Note: the PDK is modified. The flow below ran on IHP SG13G2 with a modified .lib file, in which the cells' delays, pin capacitances and power were randomly rescaled. The results are therefore not those of the original IHP SG13G2. The other PDK files (.lef, .gds, wire RC) are unchanged.

$ cat src/rtl/crossbar_scheduler.sv
// crossbar_scheduler: round-robin scheduler for the 3-port packet switch.
// Inspects the show-ahead head of each input FIFO, resolves output contention
// with one rotating pointer per output, then pops winners and drives the
// output mux selects and output-RAM write strobes.
// Sequence per word: ARB (decide) -> XFER (strobes) -> SETTLE (FIFO heads update).
// Optional feature: define STATS_EN to add forward/drop counters on readdata.
module crossbar_scheduler (
  input  logic        clk,
  input  logic        reset,
  input  logic        fifo_empty1,
  input  logic        fifo_empty2,
  input  logic        fifo_empty3,
  input  logic [31:0] fifo_out1,
  input  logic [31:0] fifo_out2,
  input  logic [31:0] fifo_out3,
  input  logic        out_full1,
  input  logic        out_full2,
  input  logic        out_full3,
  output logic        fifo_rd1,
  output logic        fifo_rd2,
  output logic        fifo_rd3,
  output logic [1:0]  mux_sel1,
  output logic [1:0]  mux_sel2,
  output logic [1:0]  mux_sel3,
  output logic        out_ram_wr1,
  output logic        out_ram_wr2,
  output logic        out_ram_wr3,
  input  logic [1:0]  stat_addr,
  output logic [31:0] readdata
);

  typedef enum logic [1:0] {ARB = 2'd0, XFER = 2'd1, SETTLE = 2'd2} state_t;

  state_t          state_q, state_d;
  logic [2:0]      empty_v;
  logic [3:0]      full_ext;     // indexed by dest; entry 0 (drop) never blocks
  logic [2:0][1:0] dest_v;
  logic [2:0]      elig_v;
  logic [2:0]      drop_v;
  logic [2:0]      fwd_pop_v;    // input won some output this ARB
  logic [2:0][1:0] win_v;        // per output: winning input 1..3, 0 = none
  logic [2:0]      fifo_rd_q, fifo_rd_d;
  logic [2:0]      out_wr_q, out_wr_d;
  logic [2:0][1:0] mux_sel_q, mux_sel_d;
  logic [2:0][1:0] rr_ptr_q, rr_ptr_d;
  logic            unused_payload;

  assign empty_v  = {fifo_empty3, fifo_empty2, fifo_empty1};
  assign full_ext = {out_full3, out_full2, out_full1, 1'b0};
  assign dest_v   = {fifo_out3[31:30], fifo_out2[31:30], fifo_out1[31:30]};
  // Payload bits are routed by the datapath mux, not inspected here.
  assign unused_payload = ^{fifo_out1[29:0], fifo_out2[29:0], fifo_out3[29:0]};

  // Highest-priority requester starting at ptr, wrapping 3 -> 1.
  function automatic logic [1:0] pick(input logic [1:0] ptr, input logic [2:0] req);
    case (ptr)
      2'd2:    pick = req[1] ? 2'd2 : req[2] ? 2'd3 : req[0] ? 2'd1 : 2'd0;
      2'd3:    pick = req[2] ? 2'd3 : req[0] ? 2'd1 : req[1] ? 2'd2 : 2'd0;
      default: pick = req[0] ? 2'd1 : req[1] ? 2'd2 : req[2] ? 2'd3 : 2'd0;
    endcase
  endfunction

  // Pointer moves just past the input that was served: (in mod 3) + 1.
  function automatic logic [1:0] ptr_next(input logic [1:0] granted);
    case (granted)
      2'd1:    ptr_next = 2'd2;
      2'd2:    ptr_next = 2'd3;
      default: ptr_next = 2'd1;
    endcase
  endfunction

  for (genvar gi = 0; gi < 3; gi++) begin : g_in
    assign elig_v[gi]    = !empty_v[gi] && !full_ext[dest_v[gi]];
    assign drop_v[gi]    = elig_v[gi] && (dest_v[gi] == 2'd0);
    assign fwd_pop_v[gi] = (win_v[0] == 2'(gi + 1)) || (win_v[1] == 2'(gi + 1)) ||
                           (win_v[2] == 2'(gi + 1));
  end

  for (genvar gi = 0; gi < 3; gi++) begin : g_out
    logic [2:0] req;
    for (genvar gj = 0; gj < 3; gj++) begin : g_req
      assign req[gj] = elig_v[gj] && (dest_v[gj] == 2'(gi + 1));
    end
    assign win_v[gi] = pick(rr_ptr_q[gi], req);
  end

  // Next state, registered strobes and pointer updates.
  always_comb begin
    state_d   = state_q;
    fifo_rd_d = '0;
    out_wr_d  = '0;
    mux_sel_d = '0;
    rr_ptr_d  = rr_ptr_q;
    case (state_q)
      ARB: begin
        if (|(drop_v | fwd_pop_v)) begin
          fifo_rd_d = drop_v | fwd_pop_v;
          for (int k = 0; k < 3; k++) begin
            mux_sel_d[k] = win_v[k];
            out_wr_d[k]  = (win_v[k] != 2'd0);
          end
          state_d = XFER;
        end
      end
      XFER: begin
        for (int k = 0; k < 3; k++) begin
          if (out_wr_q[k]) rr_ptr_d[k] = ptr_next(mux_sel_q[k]);
        end
        state_d = SETTLE;
      end
      SETTLE:  state_d = ARB;
      default: state_d = ARB;
    endcase
  end

  // State, strobe and pointer registers; reset clears strobes immediately.
  always_ff @(posedge clk or posedge reset) begin
    if (reset) begin
      state_q   <= ARB;
      fifo_rd_q <= '0;
      out_wr_q  <= '0;
      mux_sel_q <= '0;
      rr_ptr_q  <= {2'd1, 2'd1, 2'd1};
    end else begin
      state_q   <= state_d;
      fifo_rd_q <= fifo_rd_d;
      out_wr_q  <= out_wr_d;
      mux_sel_q <= mux_sel_d;
      rr_ptr_q  <= rr_ptr_d;
    end
  end

  assign fifo_rd1    = fifo_rd_q[0];
  assign fifo_rd2    = fifo_rd_q[1];
  assign fifo_rd3    = fifo_rd_q[2];
  assign mux_sel1    = mux_sel_q[0];
  assign mux_sel2    = mux_sel_q[1];
  assign mux_sel3    = mux_sel_q[2];
  assign out_ram_wr1 = out_wr_q[0];
  assign out_ram_wr2 = out_wr_q[1];
  assign out_ram_wr3 = out_wr_q[2];

`ifdef STATS_EN
  logic [2:0]       drop_q, drop_d;
  logic [3:0][31:0] cnt_q, cnt_d;   // [0..2] = fwd1..3, [3] = drop_cnt
  logic [1:0]       drop_num;

  assign drop_num = {1'b0, drop_q[0]} + {1'b0, drop_q[1]} + {1'b0, drop_q[2]};

  // Remember which pops were drops so XFER can count them; counters wrap.
  always_comb begin
    drop_d = (state_q == ARB) ? drop_v : 3'b000;
    cnt_d  = cnt_q;
    if (state_q == XFER) begin
      for (int k = 0; k < 3; k++) begin
        cnt_d[k] = cnt_q[k] + {31'd0, out_wr_q[k]};
      end
      cnt_d[3] = cnt_q[3] + {30'd0, drop_num};
    end
  end

  // Statistics registers.
  always_ff @(posedge clk or posedge reset) begin
    if (reset) begin
      drop_q <= '0;
      cnt_q  <= '0;
    end else begin
      drop_q <= drop_d;
      cnt_q  <= cnt_d;
    end
  end

  assign readdata = cnt_q[stat_addr];
`else
  logic unused_stat;
  assign unused_stat = ^stat_addr;
  assign readdata    = 32'd0;
`endif

endmodule

$ cat config.mk
export PLATFORM = ihp-sg13g2
export DESIGN_NAME = crossbar_scheduler
export DESIGN_NICKNAME = d
export VERILOG_FILES = /design/src/rtl/crossbar_scheduler.sv
export SDC_FILE = /design/constraint.sdc
export NUM_CORES = 1
export LEC_CHECK = 0
export BUFFER_PORTS_ARGS = -buffer_cell sg13g2_buf_2
export CORE_MARGIN = 24
export CORE_UTILIZATION = 40
export CTS_BUF_LIST = sg13g2_buf_8 sg13g2_buf_16
export CTS_CLUSTER_DIAMETER = 80
export DETAILED_ROUTE_END_ITERATION = 8
export GPL_ROUTABILITY_DRIVEN = 0
export GPL_TIMING_DRIVEN = 0
export HOLD_SLACK_MARGIN = 0.05
export LIB_FILES = /design/modified/sg13g2_stdcell_typ_1p20V_25C.lib
export PLACE_DENSITY_LB_ADDON = 0.12
export SLEW_MARGIN = 0
export SYNTH_ARGS = -nofsm -noshare
export SYNTH_HDL_FRONTEND = slang
export SYNTH_SLANG_ARGS = --single-unit
$ cat constraint.sdc
create_clock -name clk -period 4.41 [get_ports clk]
set_input_delay 0.882 -clock clk [delete_from_list [all_inputs] [get_ports clk]]
set_output_delay 0.882 -clock clk [all_outputs]
set_load 0.01 [all_outputs]
$ cat ihp-sg13g2_excerpts/config.mk
# From ihp-sg13g2/config.mk (excerpt)
# The design's config.mk overrides what is set with ?=.
export DONT_USE_CELLS += \
sg13g2_lgcp_1 \
sg13g2_sighold \
sg13g2_slgcp_1 \
sg13g2_dfrbp_2
export IO_PLACER_V ?= Metal2
export IO_PLACER_H ?= Metal3
export CORE_MARGIN ?= 17.5
export PLACE_DENSITY ?= 0.65
export MIN_ROUTING_LAYER    ?= Metal2
export MAX_ROUTING_LAYER    ?= Metal5
$ cat ihp-sg13g2_excerpts/tech.lef
# From ihp-sg13g2/lef/sg13g2_tech.lef (excerpt)
LAYER Metal2
  TYPE ROUTING ;
  DIRECTION VERTICAL ;
  PITCH 0.48 ;
  WIDTH 0.20 ;
END Metal2
LAYER Metal3
  TYPE ROUTING ;
  DIRECTION HORIZONTAL ;
  PITCH 0.42 ;
  WIDTH 0.20 ;
END Metal3
LAYER Metal4
  TYPE ROUTING ;
  DIRECTION VERTICAL ;
  PITCH 0.48 ;
  WIDTH 0.20 ;
END Metal4
LAYER Metal5
  TYPE ROUTING ;
  DIRECTION HORIZONTAL ;
  PITCH 0.42 ;
  WIDTH 0.20 ;
END Metal5
# From ihp-sg13g2/lef/sg13g2_stdcell.lef (excerpt)
SITE CoreSite
  CLASS CORE ;
  SIZE 0.48 BY 3.78 ;
END CoreSite
$ cat ihp-sg13g2_excerpts/setRC.tcl
# From ihp-sg13g2/setRC.tcl (excerpt)
# kohm/um and pF/um, for estimates until the routed wires are extracted.
set_layer_rc -layer Metal2 -resistance 2.53519E-03 -capacitance 1.69121E-04
set_layer_rc -layer Metal3 -resistance 1.54329E-03 -capacitance 1.82832E-04
set_layer_rc -layer Metal4 -resistance 6.31424E-04 -capacitance 1.66454E-04
set_layer_rc -layer Metal5 -resistance 6.84051E-04 -capacitance 8.57431E-05
set_wire_rc -signal -resistance 2.07259E-03 -capacitance 1.73072E-04
set_wire_rc -clock -resistance 2.48603E-03 -capacitance 1.44812E-04
$ cat ihp-sg13g2_excerpts/modified/cells.lib
/* modified .lib: these are not the original PDK's values */
/* Excerpt of the modified library that the flow read. It holds, for a selection of cell families,
   the type with the most instances after synthesis of run 1. Some cells of the worst setup path
   after layout of run 1 are included. Delay tables are given for some arcs of that path, cut to the
   rows and columns near its slews and loads. Where several tables fit an arc's edges, the slowest
   sets its delay; tables that set no delay on this path are left out. Further tables are examples,
   with their first few index points only. Other cells, attributes and tables are omitted. */
/* /design/modified/sg13g2_stdcell_typ_1p20V_25C.lib (modified) */
library (sg13g2_stdcell_typ_1p20V_25C) {
  delay_model : table_lookup;
  capacitive_load_unit (1,pf);
  leakage_power_unit : "1pW";
  time_unit : "1ns";
  voltage_unit : "1V";
  nom_voltage : 1.2;
  power_lut_template (POWER_7x7ds1) {
    variable_1 : input_transition_time;
    variable_2 : total_output_net_capacitance;
  }
  lu_table_template (TIMING_DELAY_7x7ds1) {
    variable_1 : input_net_transition;
    variable_2 : total_output_net_capacitance;
  }
  power_lut_template (passive_POWER_7x1ds1) {
    variable_1 : input_transition_time;
  }
  cell (sg13g2_a21oi_1) {
    area : 9.072;
    cell_leakage_power : 106.464;
    pin (Y) {
      direction : "output";
      function : "!((A1*A2)+B1)";
    }
    pin (A1) {
      direction : "input";
      capacitance : 0.00455102;
    }
    pin (A2) {
      direction : "input";
      capacitance : 0.00460473;
    }
    pin (B1) {
      direction : "input";
      capacitance : 0.00434622;
    }
  }
  cell (sg13g2_a221oi_1) {
    area : 14.5152;
    pin (Y) {
      direction : "output";
      function : "!((A1*A2)+(B1*B2)+C1)";
      timing () {
        related_pin : "A2";
        timing_sense : negative_unate;
        timing_type : combinational;
        when : "(A1 * !B1 * !B2 * !C1)";
        cell_fall (TIMING_DELAY_7x7ds1) {
          index_1 ("0.3294, 0.6408, 1.263");
          index_2 ("0.001, 0.0234");
          values ( \
            "0.227544, 0.434656", \
            "0.306055, 0.572663", \
            "0.411158, 0.778683" \
          );
        }
      }
    }
    pin (A1) {
      direction : "input";
      capacitance : 0.00447949;
    }
    pin (A2) {
      direction : "input";
      capacitance : 0.00453373;
    }
    pin (B1) {
      direction : "input";
      capacitance : 0.00441604;
    }
    pin (B2) {
      direction : "input";
      capacitance : 0.00456109;
    }
    pin (C1) {
      direction : "input";
      capacitance : 0.00431241;
    }
  }
  cell (sg13g2_and3_1) {
    area : 12.7008;
    cell_leakage_power : 233.193;
    pin (X) {
      direction : "output";
      function : "(A*B*C)";
      timing () {
        related_pin : "A";
        timing_sense : positive_unate;
        timing_type : combinational;
        cell_rise (TIMING_DELAY_7x7ds1) {
          index_1 ("0.0186, 0.0966, 0.174");
          index_2 ("0.001, 0.0234, 0.039");
          values ( \
            "0.0800114, 0.147302, 0.186429", \
            "0.108313, 0.176058, 0.215441", \
            "0.128916, 0.198027, 0.23743" \
          );
        }
      }
    }
    pin (A) {
      direction : "input";
      capacitance : 0.00268786;
    }
    pin (B) {
      direction : "input";
      capacitance : 0.00266527;
    }
    pin (C) {
      direction : "input";
      capacitance : 0.00267383;
    }
  }
  cell (sg13g2_buf_1) {
    area : 7.2576;
    cell_leakage_power : 105.904;
    pin (X) {
      direction : "output";
      function : "A";
      internal_power () {
        related_pin : "A";
        rise_power (POWER_7x7ds1) {
          index_1 ("0.0186, 0.0966");
          index_2 ("0.001, 0.0234, 0.039");
          values ( \
            "0.00468582, 0.00502202, 0.00501339", \
            "0.0044633, 0.00473887, 0.00480185" \
          );
        }
      }
    }
    pin (A) {
      direction : "input";
      capacitance : 0.00341772;
    }
  }
  cell (sg13g2_buf_2) {
    area : 9.072;
    pin (X) {
      direction : "output";
      function : "A";
      timing () {
        related_pin : "A";
        timing_sense : positive_unate;
        timing_type : combinational;
        cell_fall (TIMING_DELAY_7x7ds1) {
          index_1 ("0.0186, 0.0966");
          index_2 ("0.001, 0.0468");
          values ( \
            "0.0555534, 0.111537", \
            "0.0885691, 0.145736" \
          );
        }
      }
    }
    pin (A) {
      direction : "input";
      capacitance : 0.00395508;
    }
  }
  cell (sg13g2_dfrbpq_1) {
    area : 48.9888;
    cell_leakage_power : 418.623;
    pin (Q) {
      direction : "output";
      function : "IQ";
      timing () {
        related_pin : "CLK";
        timing_sense : non_unate;
        timing_type : rising_edge;
        cell_rise (TIMING_DELAY_7x7ds1) {
          index_1 ("0.0186, 0.0966");
          index_2 ("0.001, 0.0234, 0.039");
          values ( \
            "0.262604, 0.372214, 0.444985", \
            "0.325723, 0.436299, 0.509265" \
          );
        }
      }
    }
    pin (CLK) {
      direction : "input";
      capacitance : 0.00373907;
      internal_power () {
        rise_power (passive_POWER_7x1ds1) {
          index_1 ("0.0186, 0.0966");
          values ( \
            "0.0149132, 0.0143917" \
          );
        }
      }
    }
    pin (D) {
      direction : "input";
      capacitance : 0.00191649;
    }
    pin (RESET_B) {
      direction : "input";
      capacitance : 0.00686699;
    }
    ff (IQ,IQN) {
      clear : "RESET_B'";
      clocked_on : "CLK";
      next_state : "D";
    }
  }
  cell (sg13g2_inv_1) {
    area : 5.4432;
    cell_leakage_power : 52.9227;
    pin (Y) {
      direction : "output";
      function : "!(A)";
      timing () {
        related_pin : "A";
        timing_sense : negative_unate;
        timing_type : combinational;
        cell_rise (TIMING_DELAY_7x7ds1) {
          index_1 ("0.0186, 0.0966");
          index_2 ("0.001, 0.0234");
          values ( \
            "0.0298188, 0.123101", \
            "0.0577584, 0.1847" \
          );
        }
      }
    }
    pin (A) {
      direction : "input";
      capacitance : 0.00412913;
    }
  }
  cell (sg13g2_mux2_1) {
    area : 18.144;
    cell_leakage_power : 332.558;
    pin (X) {
      direction : "output";
      function : "(!S*A0)+(S*A1)";
      timing () {
        related_pin : "A0";
        timing_sense : positive_unate;
        timing_type : combinational;
        cell_rise (TIMING_DELAY_7x7ds1) {
          index_1 ("0.0186, 0.0966, 0.174");
          index_2 ("0.001, 0.0234");
          values ( \
            "0.117421, 0.222382", \
            "0.170204, 0.27566", \
            "0.206123, 0.312905" \
          );
        }
      }
    }
    pin (A0) {
      direction : "input";
      capacitance : 0.00369813;
    }
    pin (A1) {
      direction : "input";
      capacitance : 0.00383653;
    }
    pin (S) {
      direction : "input";
      capacitance : 0.00671691;
    }
  }
  cell (sg13g2_nand2_1) {
    area : 7.2576;
    cell_leakage_power : 121.056;
    pin (Y) {
      direction : "output";
      function : "!(A*B)";
    }
    pin (A) {
      direction : "input";
      capacitance : 0.00366513;
    }
    pin (B) {
      direction : "input";
      capacitance : 0.00378221;
    }
  }
  cell (sg13g2_nand2b_2) {
    area : 14.5152;
    pin (Y) {
      direction : "output";
      function : "!(!A_N*B)";
      timing () {
        related_pin : "A_N";
        timing_sense : positive_unate;
        timing_type : combinational;
        cell_fall (TIMING_DELAY_7x7ds1) {
          index_1 ("0.0186, 0.0966, 0.174");
          index_2 ("0.001, 0.0468");
          values ( \
            "0.113688, 0.254115", \
            "0.165222, 0.305952", \
            "0.200528, 0.342989" \
          );
        }
      }
    }
    pin (A_N) {
      direction : "input";
      capacitance : 0.00279359;
    }
    pin (B) {
      direction : "input";
      capacitance : 0.00713189;
    }
  }
  cell (sg13g2_nor2_1) {
    area : 7.2576;
    cell_leakage_power : 103.654;
    pin (Y) {
      direction : "output";
      function : "!(A+B)";
    }
    pin (A) {
      direction : "input";
      capacitance : 0.00319271;
    }
    pin (B) {
      direction : "input";
      capacitance : 0.00306501;
    }
  }
  cell (sg13g2_nor3_2) {
    area : 16.3296;
    pin (Y) {
      direction : "output";
      function : "!(A+B+C)";
      timing () {
        related_pin : "A";
        timing_sense : negative_unate;
        timing_type : combinational;
        cell_rise (TIMING_DELAY_7x7ds1) {
          index_1 ("0.0186, 0.0966");
          index_2 ("0.001, 0.0468");
          values ( \
            "0.0998432, 0.392554", \
            "0.135693, 0.431676" \
          );
        }
      }
    }
    pin (A) {
      direction : "input";
      capacitance : 0.00604767;
    }
    pin (B) {
      direction : "input";
      capacitance : 0.00603939;
    }
    pin (C) {
      direction : "input";
      capacitance : 0.00585044;
    }
  }
  cell (sg13g2_o21ai_1) {
    area : 9.072;
    cell_leakage_power : 100.046;
    pin (Y) {
      direction : "output";
      function : "!((A1+A2)*B1)";
      timing () {
        related_pin : "A1";
        timing_sense : negative_unate;
        timing_type : combinational;
        cell_rise (TIMING_DELAY_7x7ds1) {
          index_1 ("0.0186, 0.0966, 0.174");
          index_2 ("0.001, 0.0234");
          values ( \
            "0.0675099, 0.225863", \
            "0.0963018, 0.258592", \
            "0.115023, 0.286603" \
          );
        }
      }
      internal_power () {
        related_pin : "B1";
        rise_power (POWER_7x7ds1) {
          index_1 ("0.0186, 0.0966, 0.174");
          index_2 ("0.001, 0.0234");
          values ( \
            "0.00260647, 0.00339688", \
            "0.00237043, 0.00303362", \
            "0.00259863, 0.00281099" \
          );
        }
      }
    }
    pin (A1) {
      direction : "input";
      capacitance : 0.00414701;
    }
    pin (A2) {
      direction : "input";
      capacitance : 0.00410894;
    }
    pin (B1) {
      direction : "input";
      capacitance : 0.00394784;
    }
  }
  cell (sg13g2_or2_1) {
    area : 9.072;
    cell_leakage_power : 165.449;
    pin (X) {
      direction : "output";
      function : "(A+B)";
    }
    pin (A) {
      direction : "input";
      capacitance : 0.00360437;
    }
    pin (B) {
      direction : "input";
      capacitance : 0.0033538;
    }
  }
  cell (sg13g2_or4_1) {
    area : 14.5152;
    pin (X) {
      direction : "output";
      function : "(A+B+C+D)";
      timing () {
        related_pin : "B";
        timing_sense : positive_unate;
        timing_type : combinational;
        cell_fall (TIMING_DELAY_7x7ds1) {
          index_1 ("0.174, 0.3294");
          index_2 ("0.001, 0.0234");
          values ( \
            "0.22538, 0.312203", \
            "0.255803, 0.345542" \
          );
        }
      }
    }
    pin (A) {
      direction : "input";
      capacitance : 0.00377826;
    }
    pin (B) {
      direction : "input";
      capacitance : 0.00364584;
    }
    pin (C) {
      direction : "input";
      capacitance : 0.00359801;
    }
    pin (D) {
      direction : "input";
      capacitance : 0.00347814;
    }
  }
  cell (sg13g2_tielo) {
    area : 7.2576;
    cell_leakage_power : 89.6644;
    pin (L_LO) {
      direction : "output";
      function : "0";
    }
  }
  cell (sg13g2_xnor2_1) {
    area : 14.5152;
    cell_leakage_power : 251.249;
    pin (Y) {
      direction : "output";
      function : "!(A^B)";
      timing () {
        related_pin : "A";
        timing_sense : non_unate;
        timing_type : combinational;
        cell_rise (TIMING_DELAY_7x7ds1) {
          index_1 ("0.0186, 0.0966, 0.174");
          index_2 ("0.001, 0.0234, 0.039");
          values ( \
            "0.0609236, 0.208785, 0.309509", \
            "0.0917703, 0.244813, 0.345944", \
            "0.110933, 0.275931, 0.377936" \
          );
        }
      }
    }
    pin (A) {
      direction : "input";
      capacitance : 0.00725211;
    }
    pin (B) {
      direction : "input";
      capacitance : 0.00656392;
    }
  }
}
The following results are with the modified .lib, not the original.
; The excerpt's cells in the synthesized netlist of run 1
[synth_cell_usage]
columns = lib_cell, count, area_um2
row1 = buf_1, 32, 232.2
row2 = dfrbpq_1, 20, 979.8
row3 = o21ai_1, 16, 145.2
row4 = nor2_1, 13, 94.3
row5 = nand2_1, 10, 72.6
row6 = a21oi_1, 8, 72.6
row7 = inv_1, 7, 38.1
row8 = a221oi_1, 6, 87.1
row9 = or2_1, 4, 36.3
row10 = nor3_2, 3, 49.0
row11 = nand2b_2, 2, 29.0
row12 = mux2_1, 1, 18.1
row13 = or4_1, 1, 14.5
row14 = xnor2_1, 1, 14.5
row15 = and3_1, 1, 12.7
row16 = tielo, 1, 7.3
row17 = types not in the excerpt (13), 32, 337.4
row18 = total, 158, 2240.7

; Worst setup path after layout of run 1, arc by arc
; Loads are pin plus wire capacitance. Wire resistance can move a delay away from a plain table lookup.
[layout_path_start]
kind = input port to flip-flop
port_arrival_ns = 0.8820
[layout_path_arcs]
columns = lib_cell, arc, edges, wire_delay_in_ns, input_transition_ns, output_load_pF, cell_delay_ns, out_arrival_ns
row1 = buf_2, A to X, fall to fall, 0.0001, 0.0002, 0.0108, 0.0597, 0.9417
row2 = nand2b_2, A_N to Y, fall to fall, 0.0001, 0.0258, 0.0104, 0.1471, 1.0889
row3 = nor3_2, C to Y, fall to rise, 0.0001, 0.0661, 0.0373, 0.3250, 1.4140
row4 = a221oi_1, A2 to Y, rise to fall, 0.0004, 0.3730, 0.0081, 0.3069, 1.7213
row5 = or4_1, B to X, fall to fall, 0.0002, 0.2183, 0.0104, 0.2710, 1.9924
row6 = nor3_2, A to Y, fall to rise, 0.0001, 0.0651, 0.0063, 0.1551, 2.1477
row7 = a21oi_1, A2 to Y, rise to fall, 0.0001, 0.1346, 0.0023, 0.1357, 2.2834
[layout_capture]
arrival_ns = 2.2834
t_required_ns = 4.2944
setup_slack_ns = 2.0110

The following results are with the modified .lib, not the original.
==> flow_summary.json, run 1 <==
{
  "layout_setup_ws_ns": 2.01,
  "place_area_sq_um": 2710,
  "drv_slew": 0,
  "p_leak_nw": 239,
  "finalSetupTns_ns": 0,
  "final_area_sq_um": 2830,
  "cts_tree": "built",
  "cp_max_fo": 7,
  "reg2regPathDepth": 6,
  "worstSkewPairLatency_ns": 0.14,
  "synth_area_per_cell_sq_um": 14.2,
  "cp.required_ns": 4.29,
  "coreArea_sq_um": 5340,
  "taps": 0,
  "drtAntennaViolNets": 0,
  "reg2reg_from": "rr_ptr_q[5]$_DFFE_PP0P_",
  "crit_chain": "buf_2, nand2b_2, nor3_2, a221oi_1, or4_1, nor3_2, a21oi_1",
  "grt_pass1_wl_um": 7910,
  "drv_cap": 0,
  "die_x_um": 123,
  "synth_area_sq_um": 2240,
  "fin_skew_ns": 0.00101,
  "area.growth.synth_to_final_pct": 26.4,
  "grt_setup_unrepaired": "no",
  "wire_per_inst_um": 22.9,
  "ctsResizeCount": 0,
  "grt_max_degree": 9,
  "hp-class": "flop to flop",
  "hpwlAfterDp_um": 4300,
  "clockRootBuffer": "buf_8",
  "vias_per_cell": 5.36,
  "holdPathEnd": "rr_ptr_q[4]$_DFFE_PP1P_",
  "ys.flop_type": "dfrbpq_1",
  "fin_crit_sh": 0.544,
  "first_iter_violations": 132,
  "worstSetupPathType": "input pin to flop",
  "clock_path_buffers": 2,
  "fmax_ghz": 0.417,
  "hold_viol": 0,
  "peakVddDrop_mv": 0.714,
  "grt_use_total": 0.0472,
  "crit_path_start_kind": "input pin",
  "numCtsBuffers": 5,
  "startpoint": "fifo_empty1",
  "drc": 0,
  "die_y_um": 123,
  "nets": 330,
  "drive_above_1_share": 0.171,
  "holdPathStages": 2,
  "cp.arrival_ns": 2.28,
  "power.total_mw": 0.693,
  "critPathMostFrequentCell": "nor3_2",
  "synth_cells": 158,
  "reg2reg_slack_ns": 2.67,
  "clkSinkCount": 20,
  "antenna_found_initial": 0,
  "routed_wl_um": 5080,
  "clkTransAtPathRegs_ns": 0.02,
  "io_buffers": 25,
  "cp-end-kind": "flop",
  "crit_slowest_cell": "nor3_2",
  "place_ws_ns": 1.87,
  "slew_headroom": 0.847,
  "htreeDepth": 2,
  "ctsHoldBuffers": 0,
  "rows": 19,
  "post-route-min-period_ns": 2.40,
  "yosysSeqAreaShare": 0.437,
  "fin_util": 0.530,
  "r2r-end": "state_q[0]$_DFFE_PP0P_",
  "synth_cell_types": 29,
  "start_util": 0.419,
  "drv_fanout": 0,
  "cts_setup_buffers": 0,
  "setup_viol": 0,
  "die_area_sq_um": 15100,
  "route.vias.total": 1190,
  "grt_overflow": 0,
  "outcome": "finished clean",
  "ys_ff_latch": 20,
  "worst_slew_pin_slew_ns": 0.383,
  "worstHoldStart": "mux_sel3[0]$_DFF_PP0_",
  "first_pass_iters": 4,
  "p_per_area_nw_per_um2": 245,
  "grt_pass1_vias": 1251,
  "ys_warn_count": 1,
  "ios": 150,
  "slowest_delay_ns": 0.32,
  "diodes": 0
}
-- worst max-delay path: cells and delay by family --
family / cells / cell delay, ns
compound gates: 2 / 0.45
simple gates: 4 / 0.90
buf+inv: 1 / 0.06
-- synth_stat cells, types with 2 or more instances --
cell type | count | area share
nand2b_2 | 2 | 0.013
a221oi_1 | 6 | 0.039
nor2_1 | 13 | 0.042
a21oi_1 | 8 | 0.032
nand4_1 | 2 | 0.0097
o21ai_1 | 16 | 0.065
nand2b_1 | 3 | 0.012
nor2b_1 | 4 | 0.016
buf_1 | 32 | 0.10
a22oi_1 | 3 | 0.015
nor3_2 | 3 | 0.022
nand2_1 | 10 | 0.032
or2_1 | 4 | 0.016
nand3_1 | 6 | 0.024
nand3b_1 | 3 | 0.017
inv_1 | 7 | 0.017
nor3_1 | 5 | 0.020
dfrbpq_1 | 20 | 0.44
-- cell usage in the layout (no fill, tap or decap) --
master     n
a21oi_1    8
a221oi_1   6
a22oi_1    3
and2_1     1
and3_1     1
buf_1     35
buf_2     25
buf_8      5
dfrbpq_1  20
inv_1      7
mux2_1     1
nand2_1   10
nand2_2    1
nand2b_1   3
nand2b_2   2
nand3_1    6
nand3b_1   3
nand4_1    2
nor2_1    13
nor2b_1    4
nor2b_2    1
nor3_1     5
nor3_2     3
nor4_2     1
o21ai_1   16
or2_1      4
or3_1      1
or4_1      1
tielo     32
xnor2_1    1
xor2_1     1
-- where the power goes --
| group | switching (mW) | internal [mW] |
|---|---|---|
| Sequential | 0.0294 | 0.418 |
| Clock | 0.0559 | 0.0686 |
| Combinational | 0.0759 | 0.0455 |
| Total | 0.161 | 0.532 |
-- metrics by stage --
| step | std cells | hold WS, ns |
|---|---|---|
| finish | 222 | 0.536 |
| global route | 222 | 0.590 |
| CTS | 222 | 0.537 |
| detailed placement | 217 | 0.534 |
| global placement | 214 | 0.515 |
| floorplan | 189 | 0.497 |
-- area by class of cell --
cell class,count,area (sq um)
fill,324,2510
multi-input combinational,98,983
sequential,20,980
timing repair buffer,28,249
tie,32,232
buffer,32,232
clock buffer,5,118
inverter,7,38.1
-- per-layer routing --
metal | GRT usage | part of all wire | up-vias | wire [um]
Metal1 | - | - | 629 | -
Metal2 | 0.102 | 0.43 | 532 | 2210
Metal3 | 0.0876 | 0.54 | 29 | 2750
Metal4 | 0 | 0.024 | 0 | 121
Metal5 | 0 | 0 | - | 0
-- kinds of logic (layout without fill, tap and decap cells) --
| group | count (synthesis) | in the layout | share of synthesized area |
|---|---|---|---|
| AOI/OAI and AO/OA | 33 | 33 | 0.151 |
| xor gates and xnor gates | 2 | 2 | 0.0130 |
| buffers and inverters | 39 | 72 | 0.121 |
| DFF | 20 | 20 | 0.437 |
| muxes | 1 | 1 | 0.00810 |
| other | 1 | 32 | 0.00324 |
| and+or+nand+nor | 62 | 62 | 0.267 |
-- how the worst max path moves through the flow --
stage                              to  slack [ns]  depth (start not counted)
2_1_floorplan  state_q[0]$_DFFE_PP0P_        2.10                          6
6_report       state_q[0]$_DFFE_PP0P_        2.01                          7
4_1_cts        state_q[0]$_DFFE_PP0P_        2.02                          7
3_3_place_gp   state_q[0]$_DFFE_PP0P_        1.87                          7
5_1_grt        state_q[0]$_DFFE_PP0P_        1.87                          7
3_5_place_dp   state_q[0]$_DFFE_PP0P_        1.87                          7
-- registers in the layout (all words and copies together), names as in the netlist --
| signal | flops |
|---|---|
| rr_ptr_q | 6 |
| out_wr_q | 3 |
| mux_sel2 | 2 |
| mux_sel3 | 2 |
| state_q | 2 |
| fifo_rd_q | 3 |
| mux_sel1 | 2 |
Note: power is estimated with default switching activity, not from simulation.
==> run 2: changes to the inputs <==
--- a/config.mk
+++ b/config.mk
@@ -5,9 +5,10 @@
 export SDC_FILE = /design/constraint.sdc
 export NUM_CORES = 1
 export LEC_CHECK = 0
+export ABC_AREA = 1
 export BUFFER_PORTS_ARGS = -buffer_cell sg13g2_buf_2
 export CORE_MARGIN = 24
-export CORE_UTILIZATION = 40
+export CORE_UTILIZATION = 39
 export CTS_BUF_LIST = sg13g2_buf_8 sg13g2_buf_16
 export CTS_CLUSTER_DIAMETER = 80
 export DETAILED_ROUTE_END_ITERATION = 8
==> constraint.sdc (replaced) <==
create_clock -name clk -period 2.4 [get_ports clk]
set_input_delay 0.48 -clock clk [delete_from_list [all_inputs] [get_ports clk]]
set_output_delay 0.48 -clock clk [all_outputs]
set_load 0.01 [all_outputs]
The following results are with the modified .lib, not the original.
==> run 2 against run 1 <==
Against the previous run: sequential share of layout area shrank 2.7 points; cell area grew 8.6%; flip-flop and latch count is the same; combinational power grew 140%; global-route usage shrank 0.26 points.
==> flow_summary.json, run 2 <==
{
  "finalSetupTns_ns": 0,
  "layout_setup_ws_ns": 0.532,
  "drv_slew": 0,
  "cp.required_ns": 2.34,
  "hp-class": "flop to flop",
  "grt_overflow": 0,
  "start_util": 0.411,
  "final_area_sq_um": 3080,
  "hold_viol": 0,
  "peakVddDrop_mv": 1.73,
  "synthTopCellsByCount": "33 x buf_1, 22 x inv_1, 20 x dfrbpq_1",
  "die_x_um": 128,
  "grt_use_total": 0.0446,
  "drtAntennaViolNets": 0,
  "synth_area_per_cell_sq_um": 12.7,
  "largest_reg_flops": 6,
  "cts_tree": "built",
  "worst_slew_pin_slew_ns": 0.280,
  "worstSetupPathType": "input pin to flop",
  "outcome": "finished clean",
  "place_ws_ns": 0.389,
  "ys_ff_latch": 20,
  "clockRootBuffer": "buf_8",
  "grt_setup_unrepaired": "no",
  "htreeDepth": 2,
  "fill_cells": 387,
  "synth_most_common_cell": "buf_1",
  "startpoint": "fifo_out1[31]",
  "first_iter_violations": 22,
  "dp.cells": 255,
  "grt_pass1_wl_um": 7820,
  "diodes": 0,
  "final_common_cell": "buf_1",
  "reg2reg_from": "state_q[0]$_DFFE_PP0P_",
  "routed_wl_um": 4920,
  "rows": 20,
  "fin_crit_sh": 0.778,
  "first_pass_iters": 4,
  "drv_fanout": 0,
  "area.growth.synth_to_final_pct": 24.2,
  "die_area_sq_um": 16300,
  "taps": 0,
  "synth_cell_types": 23,
  "r2r-end": "rr_ptr_q[3]$_DFFE_PP0P_",
  "fmax_ghz": 0.535,
  "coreArea_sq_um": 6020,
  "cp-end-kind": "flop",
  "fin_skew_ns": 0.00116,
  "grt_max_degree": 9,
  "final_cell_mix": "37 x buf_1, 32 x tielo, 25 x buf_2, 22 x inv_1, 20 x dfrbpq_1",
  "crit_path_start_kind": "input pin",
  "drive_above_1_share": 0.250,
  "setup_viol": 0,
  "p_per_area_nw_per_um2": 443,
  "p_leak_nw": 280,
  "synth_top_cell_by_area": "dfrbpq_1",
  "worstHoldStart": "state_q[0]$_DFFE_PP0P_",
  "nets": 368,
  "clkSinkCount": 20,
  "route.vias.total": 1163,
  "ctsHoldBuffers": 0,
  "vias_per_cell": 4.47,
  "critPathCapture": "state_q[0]$_DFFE_PP0P_",
  "hpwlAfterDp_um": 4340,
  "grt_pass1_vias": 1289,
  "ctsResizeCount": 0,
  "cp_max_fo": 5,
  "antenna_found_initial": 0,
  "ys.flop_type": "dfrbpq_1",
  "ios": 150,
  "synth_cells": 195,
  "power.total_mw": 1.36,
  "drv_cap": 0,
  "ys_warn_count": 1,
  "cts_setup_buffers": 0,
  "synth_area_sq_um": 2480,
  "place_area_sq_um": 2960,
  "synth_top_area_share": 0.396,
  "wire_per_inst_um": 18.9,
  "largest-register": "rr_ptr_q",
  "worstSkewPairLatency_ns": 0.14,
  "io_buffers": 25,
  "drc": 0,
  "clock_path_buffers": 2,
  "reg2regPathDepth": 4,
  "die_y_um": 128,
  "reg2reg_slack_ns": 0.86,
  "synthTopCellsByArea": "dfrbpq_1 40%, buf_1 9.7%, nor2_1 5.6%",
  "post-route-min-period_ns": 1.87,
  "clkTransAtPathRegs_ns": 0.02,
  "yosysSeqAreaShare": 0.396,
  "cp.arrival_ns": 1.81,
  "slew_headroom": 0.888,
  "reg_top3": "rr_ptr_q: 6 flops, fifo_rd_q: 3 flops, out_wr_q: 3 flops",
  "numCtsBuffers": 5,
  "fin_cells": 260
}
## run 2: cell types whose count changed in the layout (fill, tap and decap cells not counted), moves of 6 or more
cell,change
a221oi_1,-6
nor2_2,+7
and2_1,+8
inv_1,+15
nand2_2,+10
nor2_1,+6
## run 2: metrics by stage
step,util,hold slack (ns)
floorplan,-,0.466
global placement,0.486,0.522
detailed placement,0.491,0.533
CTS,0.511,0.545
global route,0.511,0.589
finish,0.511,0.538
## run 2: metal layers
| metal | routed length (um) | global-route usage | vias to the layer above | part of all wire |
|---|---|---|---|---|
| Metal2 | 2490 | 0.106 | 457 | 0.51 |
| Metal1 | - | - | 698 | - |
| Metal3 | 2370 | 0.0754 | 8 | 0.48 |
| Metal5 | 0 | 0 | - | 0 |
| Metal4 | 54 | 0 | 0 | 0.011 |
## run 2: area by class of cell
type                       instances  area [sq um]  share of cell area
multi-input combinational        114          1080               0.352
sequential                        20           980               0.319
timing repair buffer              29           256              0.0832
buffer                            33           240              0.0779
tie                               32           232              0.0755
inverter                          27           167              0.0543
clock buffer                       5           118              0.0383
## run 2: logic make-up (layout without fill, tap and decap cells)
logic type,after synthesis,count (layout),synth area share
flip-flops,20,20,0.396
AND/OR/NAND/NOR,90,90,0.347
buffers and inverters,60,94,0.164
AO/OA/AOI/OAI,24,24,0.0901
other,1,32,0.00293
## run 2: how the worst min path moves through the flow
stage                              to  slack (ns)  cells after the start
2_1_floorplan  state_q[1]$_DFFE_PP0P_        0.47                      1
3_3_place_gp   state_q[0]$_DFFE_PP0P_        0.52                      2
3_5_place_dp   state_q[0]$_DFFE_PP0P_        0.53                      2
4_1_cts        state_q[0]$_DFFE_PP0P_        0.55                      2
5_1_grt        state_q[0]$_DFFE_PP0P_        0.59                      2
6_report       state_q[0]$_DFFE_PP0P_        0.54                      2
## run 2: where the power goes
part	total, mW	internal, mW	switching (mW)
clock network	0.226	0.126	0.100
logic	0.287	0.0999	0.187
registers	0.848	0.815	0.0334
total	1.36	1.04	0.321
## run 2: critical path, stage by stage
cell     delay (ns)
buf_2          0.09
inv_4          0.05
and3_1         0.07
nor2b_2        0.12
and2_2         0.13
nand3_1        0.16
o21ai_1        0.10
nand2_2        0.15
o21ai_1        0.14
nor2_1         0.11
and2_1         0.09
nand2_2        0.04
and2_1         0.07
